**src/rtl/arc4_pkg.sv**
```systemverilog
// Shared types, sizes and key-byte helper for the ARC4 ciphertext writer.
package arc4_pkg;

    localparam int          S_SIZE    = 256;
    localparam int          KEY_BYTES = 3;
    localparam int          KEY_BITS  = 8 * KEY_BYTES;
    localparam logic [7:0]  LAST_IDX  = 8'(S_SIZE - 1);

    typedef enum logic [3:0] {
        ST_IDLE,
        ST_KSA,
        ST_LEN_RD,
        ST_LEN_WAIT,
        ST_LEN_WR,
        ST_P_RD_I,
        ST_P_WAIT_I,
        ST_P_RD_J,
        ST_P_WAIT_J,
        ST_P_WR_I,
        ST_P_WR_J,
        ST_P_RD_PAD,
        ST_P_WAIT_PAD,
        ST_P_WR_CT,
        ST_DONE
    } wr_state_e;

    typedef enum logic [2:0] {
        KS_IDLE,
        KS_INIT,
        KS_RD_I,
        KS_WAIT_I,
        KS_RD_J,
        KS_WAIT_J,
        KS_WR_I,
        KS_WR_J
    } ksa_state_e;

    // Key bytes are taken big-endian: index 0 is the most significant byte.
    function automatic logic [7:0] keybyte(input logic [KEY_BITS-1:0] key, input logic [1:0] idx);
        case (idx)
            2'd0:    keybyte = key[KEY_BITS-1  -: 8];
            2'd1:    keybyte = key[KEY_BITS-9  -: 8];
            2'd2:    keybyte = key[KEY_BITS-17 -: 8];
            default: keybyte = 8'd0;
        endcase
    endfunction

endpackage

```
**src/rtl/arc4_ksa_seq.sv**
```systemverilog
// INIT (S[i]=i) and ARC4 key schedule sequencer. Emits next-cycle S-port requests;
// the owner registers them and grants the port for the whole run.
module arc4_ksa_seq
    import arc4_pkg::*;
(
    input  logic                clk,
    input  logic                rst_n,
    input  logic                start_i,
    input  logic                grant_i,
    input  logic [KEY_BITS-1:0] key_i,
    input  logic [7:0]          s_rddata_i,
    output logic [7:0]          s_addr_o,
    output logic [7:0]          s_wrdata_o,
    output logic                s_wren_o,
    output logic                done_o
);

    ksa_state_e state_q, state_d;
    logic [7:0] i_q, i_d;
    logic [7:0] j_q, j_d;
    logic [7:0] si_q, si_d;
    logic [1:0] kidx_q, kidx_d;
    logic [7:0] j_next_s;

    assign j_next_s = j_q + s_rddata_i + keybyte(key_i, kidx_q);

    // State register
    always_ff @(posedge clk or negedge rst_n) begin
        if (!rst_n) begin
            state_q <= KS_IDLE;
        end else begin
            state_q <= state_d;
        end
    end

    // Next state; the sequencer freezes whenever the port is not granted
    always_comb begin
        state_d = state_q;
        if (state_q == KS_IDLE) begin
            state_d = start_i ? KS_INIT : KS_IDLE;
        end else if (grant_i) begin
            case (state_q)
                KS_INIT:   state_d = (i_q == LAST_IDX) ? KS_RD_I : KS_INIT;
                KS_RD_I:   state_d = KS_WAIT_I;
                KS_WAIT_I: state_d = KS_RD_J;
                KS_RD_J:   state_d = KS_WAIT_J;
                KS_WAIT_J: state_d = KS_WR_I;
                KS_WR_I:   state_d = KS_WR_J;
                KS_WR_J:   state_d = (i_q == LAST_IDX) ? KS_IDLE : KS_RD_I;
                default:   state_d = KS_IDLE;
            endcase
        end else begin
            state_d = state_q;
        end
    end

    // Port requests and datapath next values
    always_comb begin
        i_d        = i_q;
        j_d        = j_q;
        si_d       = si_q;
        kidx_d     = kidx_q;
        s_addr_o   = 8'd0;
        s_wrdata_o = 8'd0;
        s_wren_o   = 1'b0;
        done_o     = 1'b0;
        case (state_q)
            KS_IDLE: begin
                if (start_i) begin
                    i_d    = 8'd0;
                    j_d    = 8'd0;
                    kidx_d = 2'd0;
                end else begin
                    i_d    = i_q;
                end
            end
            KS_INIT: begin
                s_addr_o   = i_q;
                s_wrdata_o = i_q;
                s_wren_o   = grant_i;
                i_d        = grant_i ? (i_q + 8'd1) : i_q;
            end
            KS_RD_I: begin
                s_addr_o = i_q;
            end
            KS_RD_J: begin
                s_addr_o = j_next_s;
                if (grant_i) begin
                    si_d = s_rddata_i;
                    j_d  = j_next_s;
                end else begin
                    si_d = si_q;
                end
            end
            KS_WR_I: begin
                s_addr_o   = i_q;
                s_wrdata_o = s_rddata_i;
                s_wren_o   = grant_i;
            end
            KS_WR_J: begin
                s_addr_o   = j_q;
                s_wrdata_o = si_q;
                s_wren_o   = grant_i;
                if (grant_i) begin
                    i_d    = i_q + 8'd1;
                    kidx_d = (kidx_q == 2'(KEY_BYTES - 1)) ? 2'd0 : (kidx_q + 2'd1);
                    done_o = (i_q == LAST_IDX);
                end else begin
                    i_d    = i_q;
                end
            end
            default: begin
                s_wren_o = 1'b0;
            end
        endcase
    end

    // Datapath registers
    always_ff @(posedge clk or negedge rst_n) begin
        if (!rst_n) begin
            i_q    <= 8'd0;
            j_q    <= 8'd0;
            si_q   <= 8'd0;
            kidx_q <= 2'd0;
        end else begin
            i_q    <= i_d;
            j_q    <= j_d;
            si_q   <= si_d;
            kidx_q <= kidx_d;
        end
    end

endmodule

```
**src/rtl/arc4_ct_writer.sv**
```systemverilog
// ARC4-encrypts a length-prefixed PT buffer into CT. Optional CT_CHECKSUM_EN adds ct_sum,
// the XOR of every byte written to CT.
module arc4_ct_writer
    import arc4_pkg::*;
#(
    parameter int KEY_W  = 24,
    parameter int ADDR_W = 8
) (
    input  logic              clk,
    input  logic              rst_n,
    input  logic              en,
    output logic              rdy,
    input  logic [KEY_W-1:0]  key,
    output logic [ADDR_W-1:0] s_addr,
    output logic [7:0]        s_wrdata,
    output logic              s_wren,
    input  logic [7:0]        s_rddata,
    output logic [ADDR_W-1:0] pt_addr,
    input  logic [7:0]        pt_rddata,
    output logic [ADDR_W-1:0] ct_addr,
    output logic [7:0]        ct_wrdata,
    output logic              ct_wren
`ifdef CT_CHECKSUM_EN
    ,
    output logic [7:0]        ct_sum
`endif
);

    wr_state_e         state_q, state_d;
    logic [KEY_W-1:0]  key_q, key_d;
    logic [7:0]        len_q, len_d, i_q, i_d, j_q, j_d;
    logic [7:0]        si_q, si_d, sj_q, sj_d, k_q, k_d;
    logic [ADDR_W-1:0] s_addr_q, s_addr_d, pt_addr_q, pt_addr_d, ct_addr_q, ct_addr_d;
    logic [7:0]        s_wrdata_q, s_wrdata_d, ct_wrdata_q, ct_wrdata_d;
    logic              s_wren_q, s_wren_d, ct_wren_q, ct_wren_d, rdy_q, rdy_d;
    logic              accept_s, ksa_grant_s, ksa_done_s, ksa_wren_s;
    logic [7:0]        ksa_addr_s, ksa_wrdata_s, j_next_s, pad_addr_s;

    assign accept_s    = en && rdy_q;
    assign ksa_grant_s = (state_q == ST_KSA);
    assign j_next_s    = j_q + s_rddata;
    assign pad_addr_s  = si_q + sj_q;

    arc4_ksa_seq u_ksa (
        .clk        (clk),
        .rst_n      (rst_n),
        .start_i    (accept_s),
        .grant_i    (ksa_grant_s),
        .key_i      (key_q),
        .s_rddata_i (s_rddata),
        .s_addr_o   (ksa_addr_s),
        .s_wrdata_o (ksa_wrdata_s),
        .s_wren_o   (ksa_wren_s),
        .done_o     (ksa_done_s)
    );

    // State register
    always_ff @(posedge clk or negedge rst_n) begin
        if (!rst_n) begin
            state_q <= ST_IDLE;
        end else begin
            state_q <= state_d;
        end
    end

    // Next state
    always_comb begin
        state_d = state_q;
        case (state_q)
            ST_IDLE:       state_d = accept_s ? ST_KSA : ST_IDLE;
            ST_KSA:        state_d = ksa_done_s ? ST_LEN_RD : ST_KSA;
            ST_LEN_RD:     state_d = ST_LEN_WAIT;
            ST_LEN_WAIT:   state_d = ST_LEN_WR;
            ST_LEN_WR:     state_d = (pt_rddata == 8'd0) ? ST_DONE : ST_P_RD_I;
            ST_P_RD_I:     state_d = ST_P_WAIT_I;
            ST_P_WAIT_I:   state_d = ST_P_RD_J;
            ST_P_RD_J:     state_d = ST_P_WAIT_J;
            ST_P_WAIT_J:   state_d = ST_P_WR_I;
            ST_P_WR_I:     state_d = ST_P_WR_J;
            ST_P_WR_J:     state_d = ST_P_RD_PAD;
            ST_P_RD_PAD:   state_d = ST_P_WAIT_PAD;
            ST_P_WAIT_PAD: state_d = ST_P_WR_CT;
            ST_P_WR_CT:    state_d = (k_q == len_q) ? ST_DONE : ST_P_RD_I;
            ST_DONE:       state_d = ST_IDLE;
            default:       state_d = ST_IDLE;
        endcase
    end

    // Next values of the registered memory ports and PRGA datapath
    always_comb begin
        key_d       = key_q;
        len_d       = len_q;
        i_d         = i_q;
        j_d         = j_q;
        si_d        = si_q;
        sj_d        = sj_q;
        k_d         = k_q;
        s_addr_d    = s_addr_q;
        s_wrdata_d  = s_wrdata_q;
        s_wren_d    = 1'b0;
        pt_addr_d   = pt_addr_q;
        ct_addr_d   = ct_addr_q;
        ct_wrdata_d = ct_wrdata_q;
        ct_wren_d   = 1'b0;
        rdy_d       = (state_d == ST_IDLE);
        case (state_q)
            ST_IDLE: begin
                key_d = accept_s ? key : key_q;
            end
            ST_KSA: begin
                s_addr_d   = ADDR_W'(ksa_addr_s);
                s_wrdata_d = ksa_wrdata_s;
                s_wren_d   = ksa_wren_s;
            end
            ST_LEN_RD: begin
                pt_addr_d = {ADDR_W{1'b0}};
            end
            ST_LEN_WR: begin
                len_d       = pt_rddata;
                ct_addr_d   = {ADDR_W{1'b0}};
                ct_wrdata_d = pt_rddata;
                ct_wren_d   = 1'b1;
                i_d         = 8'd0;
                j_d         = 8'd0;
                k_d         = 8'd1;
            end
            ST_P_RD_I: begin
                i_d      = i_q + 8'd1;
                s_addr_d = ADDR_W'(i_q + 8'd1);
            end
            ST_P_RD_J: begin
                si_d     = s_rddata;
                j_d      = j_next_s;
                s_addr_d = ADDR_W'(j_next_s);
            end
            ST_P_WR_I: begin
                sj_d       = s_rddata;
                s_addr_d   = ADDR_W'(i_q);
                s_wrdata_d = s_rddata;
                s_wren_d   = 1'b1;
            end
            ST_P_WR_J: begin
                s_addr_d   = ADDR_W'(j_q);
                s_wrdata_d = si_q;
                s_wren_d   = 1'b1;
            end
            // Pad lookup and the matching PT byte are fetched together
            ST_P_RD_PAD: begin
                s_addr_d  = ADDR_W'(pad_addr_s);
                pt_addr_d = ADDR_W'(k_q);
            end
            ST_P_WR_CT: begin
                ct_addr_d   = ADDR_W'(k_q);
                ct_wrdata_d = pt_rddata ^ s_rddata;
                ct_wren_d   = 1'b1;
                k_d         = k_q + 8'd1;
            end
            default: begin
                s_wren_d = 1'b0;
            end
        endcase
    end

    // Datapath and output registers
    always_ff @(posedge clk or negedge rst_n) begin
        if (!rst_n) begin
            key_q       <= {KEY_W{1'b0}};
            len_q       <= 8'd0;
            i_q         <= 8'd0;
            j_q         <= 8'd0;
            si_q        <= 8'd0;
            sj_q        <= 8'd0;
            k_q         <= 8'd0;
            s_addr_q    <= {ADDR_W{1'b0}};
            s_wrdata_q  <= 8'd0;
            s_wren_q    <= 1'b0;
            pt_addr_q   <= {ADDR_W{1'b0}};
            ct_addr_q   <= {ADDR_W{1'b0}};
            ct_wrdata_q <= 8'd0;
            ct_wren_q   <= 1'b0;
            rdy_q       <= 1'b1;
        end else begin
            key_q       <= key_d;
            len_q       <= len_d;
            i_q         <= i_d;
            j_q         <= j_d;
            si_q        <= si_d;
            sj_q        <= sj_d;
            k_q         <= k_d;
            s_addr_q    <= s_addr_d;
            s_wrdata_q  <= s_wrdata_d;
            s_wren_q    <= s_wren_d;
            pt_addr_q   <= pt_addr_d;
            ct_addr_q   <= ct_addr_d;
            ct_wrdata_q <= ct_wrdata_d;
            ct_wren_q   <= ct_wren_d;
            rdy_q       <= rdy_d;
        end
    end

    assign rdy       = rdy_q;
    assign s_addr    = s_addr_q;
    assign s_wrdata  = s_wrdata_q;
    assign s_wren    = s_wren_q;
    assign pt_addr   = pt_addr_q;
    assign ct_addr   = ct_addr_q;
    assign ct_wrdata = ct_wrdata_q;
    assign ct_wren   = ct_wren_q;

`ifdef CT_CHECKSUM_EN
    logic [7:0] ct_sum_q, ct_sum_d;

    // Running XOR of every CT byte, cleared when a new run is accepted
    always_comb begin
        if (accept_s) begin
            ct_sum_d = 8'd0;
        end else if (ct_wren_d) begin
            ct_sum_d = ct_sum_q ^ ct_wrdata_d;
        end else begin
            ct_sum_d = ct_sum_q;
        end
    end

    // Checksum register
    always_ff @(posedge clk or negedge rst_n) begin
        if (!rst_n) begin
            ct_sum_q <= 8'd0;
        end else begin
            ct_sum_q <= ct_sum_d;
        end
    end

    assign ct_sum = ct_sum_q;
`endif

endmodule

```
**config.mk**
```make
export PLATFORM = ihp-sg13g2
export DESIGN_NAME = arc4_ct_writer
export DESIGN_NICKNAME = d
export VERILOG_FILES = /design/src/rtl/arc4_pkg.sv /design/src/rtl/arc4_ksa_seq.sv /design/src/rtl/arc4_ct_writer.sv
export SDC_FILE = /design/constraint.sdc
export NUM_CORES = 1
export LEC_CHECK = 0
export ABC_AREA = 1
export BUFFER_PORTS_ARGS = -buffer_cell sg13g2_buf_2
export CAP_MARGIN = 10
export CORE_MARGIN = 20
export CORE_UTILIZATION = 59
export DETAILED_ROUTE_END_ITERATION = 16
export GPL_ROUTABILITY_DRIVEN = 0
export GPL_TIMING_DRIVEN = 0
export PLACE_DENSITY = 0.84
export SLEW_MARGIN = 20
export SYNTH_ARGS = -nofsm -noshare
export SYNTH_HDL_FRONTEND = slang
export SYNTH_HIERARCHICAL = 1
export SYNTH_SLANG_ARGS = --single-unit
```
**constraint.sdc**
```tcl
create_clock -name clk -period 2.2 [get_ports clk]
set_input_delay 0 -clock clk [delete_from_list [all_inputs] [get_ports clk]]
set_output_delay 0 -clock clk [all_outputs]
set_load 0.1 [all_outputs]
```
==> run summary <==
Root Buffer Master: buf_8
register area share after synthesis: 0.497
final setup fails: 0
Total Wirelength: 33200 µm
Worst-path clk slew: 0.03 ns
P_leak: 498 nW
first-pass GRT wire length: 51100 µm
Peak VDD IR: 0.00904 V
Reg power frac: 0.503
gr usage total: 0.114
power share of the clock group: 0.425
worst-path fanout max: 6
most numerous cell in the Yosys netlist: dfrbpq_1
Synth top area share: 0.497
Synth Flop Type: dfrbpq_1
DIE WIDTH: 197 µm
share of cells above drive strength 1: 0.184
die span in y: 197 µm
Pwr per Cell Area: 409 nW/µm²
crit path capture type: flop
PortBufs: 85
total gr overflow: 0
Area contributors post-synth: dfrbpq_1 50%, o21ai_1 6.7%, nand2_1 6.6%
RSZ-0062 raised after global routing: true
final net count: 1248
worst-skew pair later-pin latency: 0.38 ns
Startpoint Class: flop
Starting Density: 0.615
CTS Buffer Depth: 3
final worst slack: 0.117 ns
DP Area: 15800 µm²
Setup Slack @ Placement: -0.0837 ns
failing checks: fanout limit
Hold WC Path Type: in2reg
Layout area overhead: 24.3%
initial antenna violation count: 0
DRT Metal2 WL: 17500 µm
CP required: 2.46 ns
number of fill cells: 967
Layout Skew: 0.00893 ns
Avg Inst Size Synth: 15.2 µm²
CTS sink cnt: 148
synth cell count leaders: 148 x dfrbpq_1, 132 x nand2_1, 116 x inv_1
Final HPWL DP: 23800 µm
Tapcells: 0
# rows: 40
status: finished, violations left
pin slew with the least headroom to its limit: 0.353 ns
area occupied by multi-input gates: 6390 µm²
total die area: 38900 µm²
starting DRC count in detailed routing: 606
syn nets: 1005
Metal3 wire length: 13400 µm
Post-DRT Antenna Nets: 0
crit path kind: reg2reg
Period minus WS final: 2.08 ns
sw frac: 0.184
Final Slew Violations: 0
Yosys warning total: 4
Syn Inst Count: 962
Crit path arrival time: 2.34 ns
Fin. Hold Viols: 0
design area: 18100 µm²
I/O pin cnt: 86
sw power: 1.36 mW
register area: 7250 µm²
wire per inst: 27.3 µm
combinational power share: 0.072
Pint: 6.04 mW
Metal4 routed wirelength: 2240 µm
Via Count: 7646
DR pass1 iterations: 5
DRC: 0
H-tree levels: 5
Antenna Diode Count: 0
worst rel slew slack: 0.859
DR vias/cell: 6.29
fin crit share: 0.947
CTS tree: built
#FFs+latches synth: 148
Setup TNS: 0 ns
distinct cell type count after synthesis: 34
largest net degree at the start of global routing: 17
Netlist Area Pre-Place: 14600 µm²
area leader, netlist: dfrbpq_1
vias in the first global route: 7426
upper clock frequency limit: 0.480 GHz
core region area: 23700 µm²
max-fanout violation count: 1
max cap viols: 0
CTS buffer count: 49
registers in the layout, summed over array words and instances, names as in the netlist, 2 cells and up:
signal,count
j_q,8
u_ksa/kidx_q,2
len_q,8
sj_q,8
s_addr,8
ct_wrdata,8
key_q,24
ct_addr,8
state_q,4
i_q,8
u_ksa/state_q,3
u_ksa/j_q,8
u_ksa/si_q,8
k_q,8
u_ksa/i_q,8
pt_addr,8
s_wrdata,8
si_q,8
final timing paths:
kind | start | endpoint | slack (ns) | cells past startpoint
worst max-delay path | u_ksa/kidx_q[0]$_DFFE_PN0P_ | s_addr[7]$_DFFE_PN0P_ | 0.12 | 23
worst min-delay path | en | u_ksa/state_q[0]$_DFFE_PN0P_ | 0.04 | 4
worst max register to register | u_ksa/kidx_q[0]$_DFFE_PN0P_ | s_addr[7]$_DFFE_PN0P_ | 0.12 | 23
worst min register to register | ct_addr[1]$_DFFE_PN0P_ | ct_addr[1]$_DFFE_PN0P_ | 0.29 | 2
max in group asynchronous | rst_n | key_q[19]$_DFFE_PN0P_ | 1.20 | 5
min in group asynchronous | rst_n | sj_q[5]$_DFFE_PN0P_ | 0.35 | 3
critical path: stages, from the launching register on:
cell and delay (ns):
dfrbpq_2 0.21, inv_4 0.04, nor2_2 0.14, buf_1 0.14
nand2_1 0.06, nand2_1 0.06, xnor2_1 0.11, xnor2_1 0.12
nand2_1 0.09, nand2_2 0.05, nand2_2 0.05, nand2_2 0.05
nand2_2 0.05, nand2_2 0.04, nand2_2 0.06, nand3_1 0.06
nand2_2 0.07, nand2_2 0.04, nand2_2 0.05, o21ai_1 0.14
and3_1 0.16, nand2_2 0.07, nor2b_2 0.06, nor2b_2 0.03
cell families (layout without fill, tap and decap cells):
kind of cell	count (synthesis)	after routing	synth area share
mux	33	33	0.0410
compound gates	217	217	0.141
xor+xnor	46	46	0.0458
buf+inv	157	410	0.0665
simple gates	361	361	0.208
flops	148	148	0.497
final cells by class:
type                            instances  area share
Buffer                                 27      0.0129
Clock buffer                           49      0.0830
Clock inverter                         12     0.00360
Inverter                              130      0.0407
Multi-Input combinational cell        657       0.353
Sequential cell                       148       0.400
Timing Repair Buffer                  192       0.107
placed cells by master, fill, tap and decap left out, types with 29 or more instances in the layout:
master,count
dfrbpq_1,146
inv_1,127
nand2_1,126
o21ai_1,107
buf_2,95
nor2_1,82
buf_1,79
a21oi_1,72
dlygate4sd3_1,41
nand2_2,40
nand3_1,38
buf_8,34
mux2_1,33
a22oi_1,29
metal layers:
layer,track usage,vias to the layer above,part of all wire
Metal4,0.00342,4,0.068
Metal5,0,-,0.00099
Metal3,0.167,353,0.40
Metal2,0.301,3505,0.53
Metal1,-,3784,-
power by group through the flow:
stage	combinational, mW	sequential (mW)	clock (mW)
finish	0.532	3.73	3.15
global placement	0.444	3.76	0
global route	0.575	3.73	3.28
detailed placement	0.474	3.75	0
CTS	0.522	3.72	3.14
floorplan	0.254	3.81	0
metrics by stage:
step / utilization / cells / hold slack (ns) / total power [mW]
global placement: 0.647 / 1047 / 0.191 / 4.20
detailed placement: 0.664 / 1101 / 0.193 / 4.22
CTS: 0.759 / 1207 / 0.0294 / 7.39
floorplan: - / 962 / 0.0970 / 4.06
global route: 0.764 / 1215 / 0.0684 / 7.59
finish: 0.764 / 1215 / 0.0421 / 7.41
repair_timing:
action                     in CTS  in global routing
hold endpoints to repair       57                  0
cloned                          0                  0
hold buffers                   41                  0
setup buffers                   4                  8
resized for setup               2                 12
setup endpoints to repair       2                  4
pin swaps                       2                 14
No activity file was read; power rests on OpenSTA's default activity.
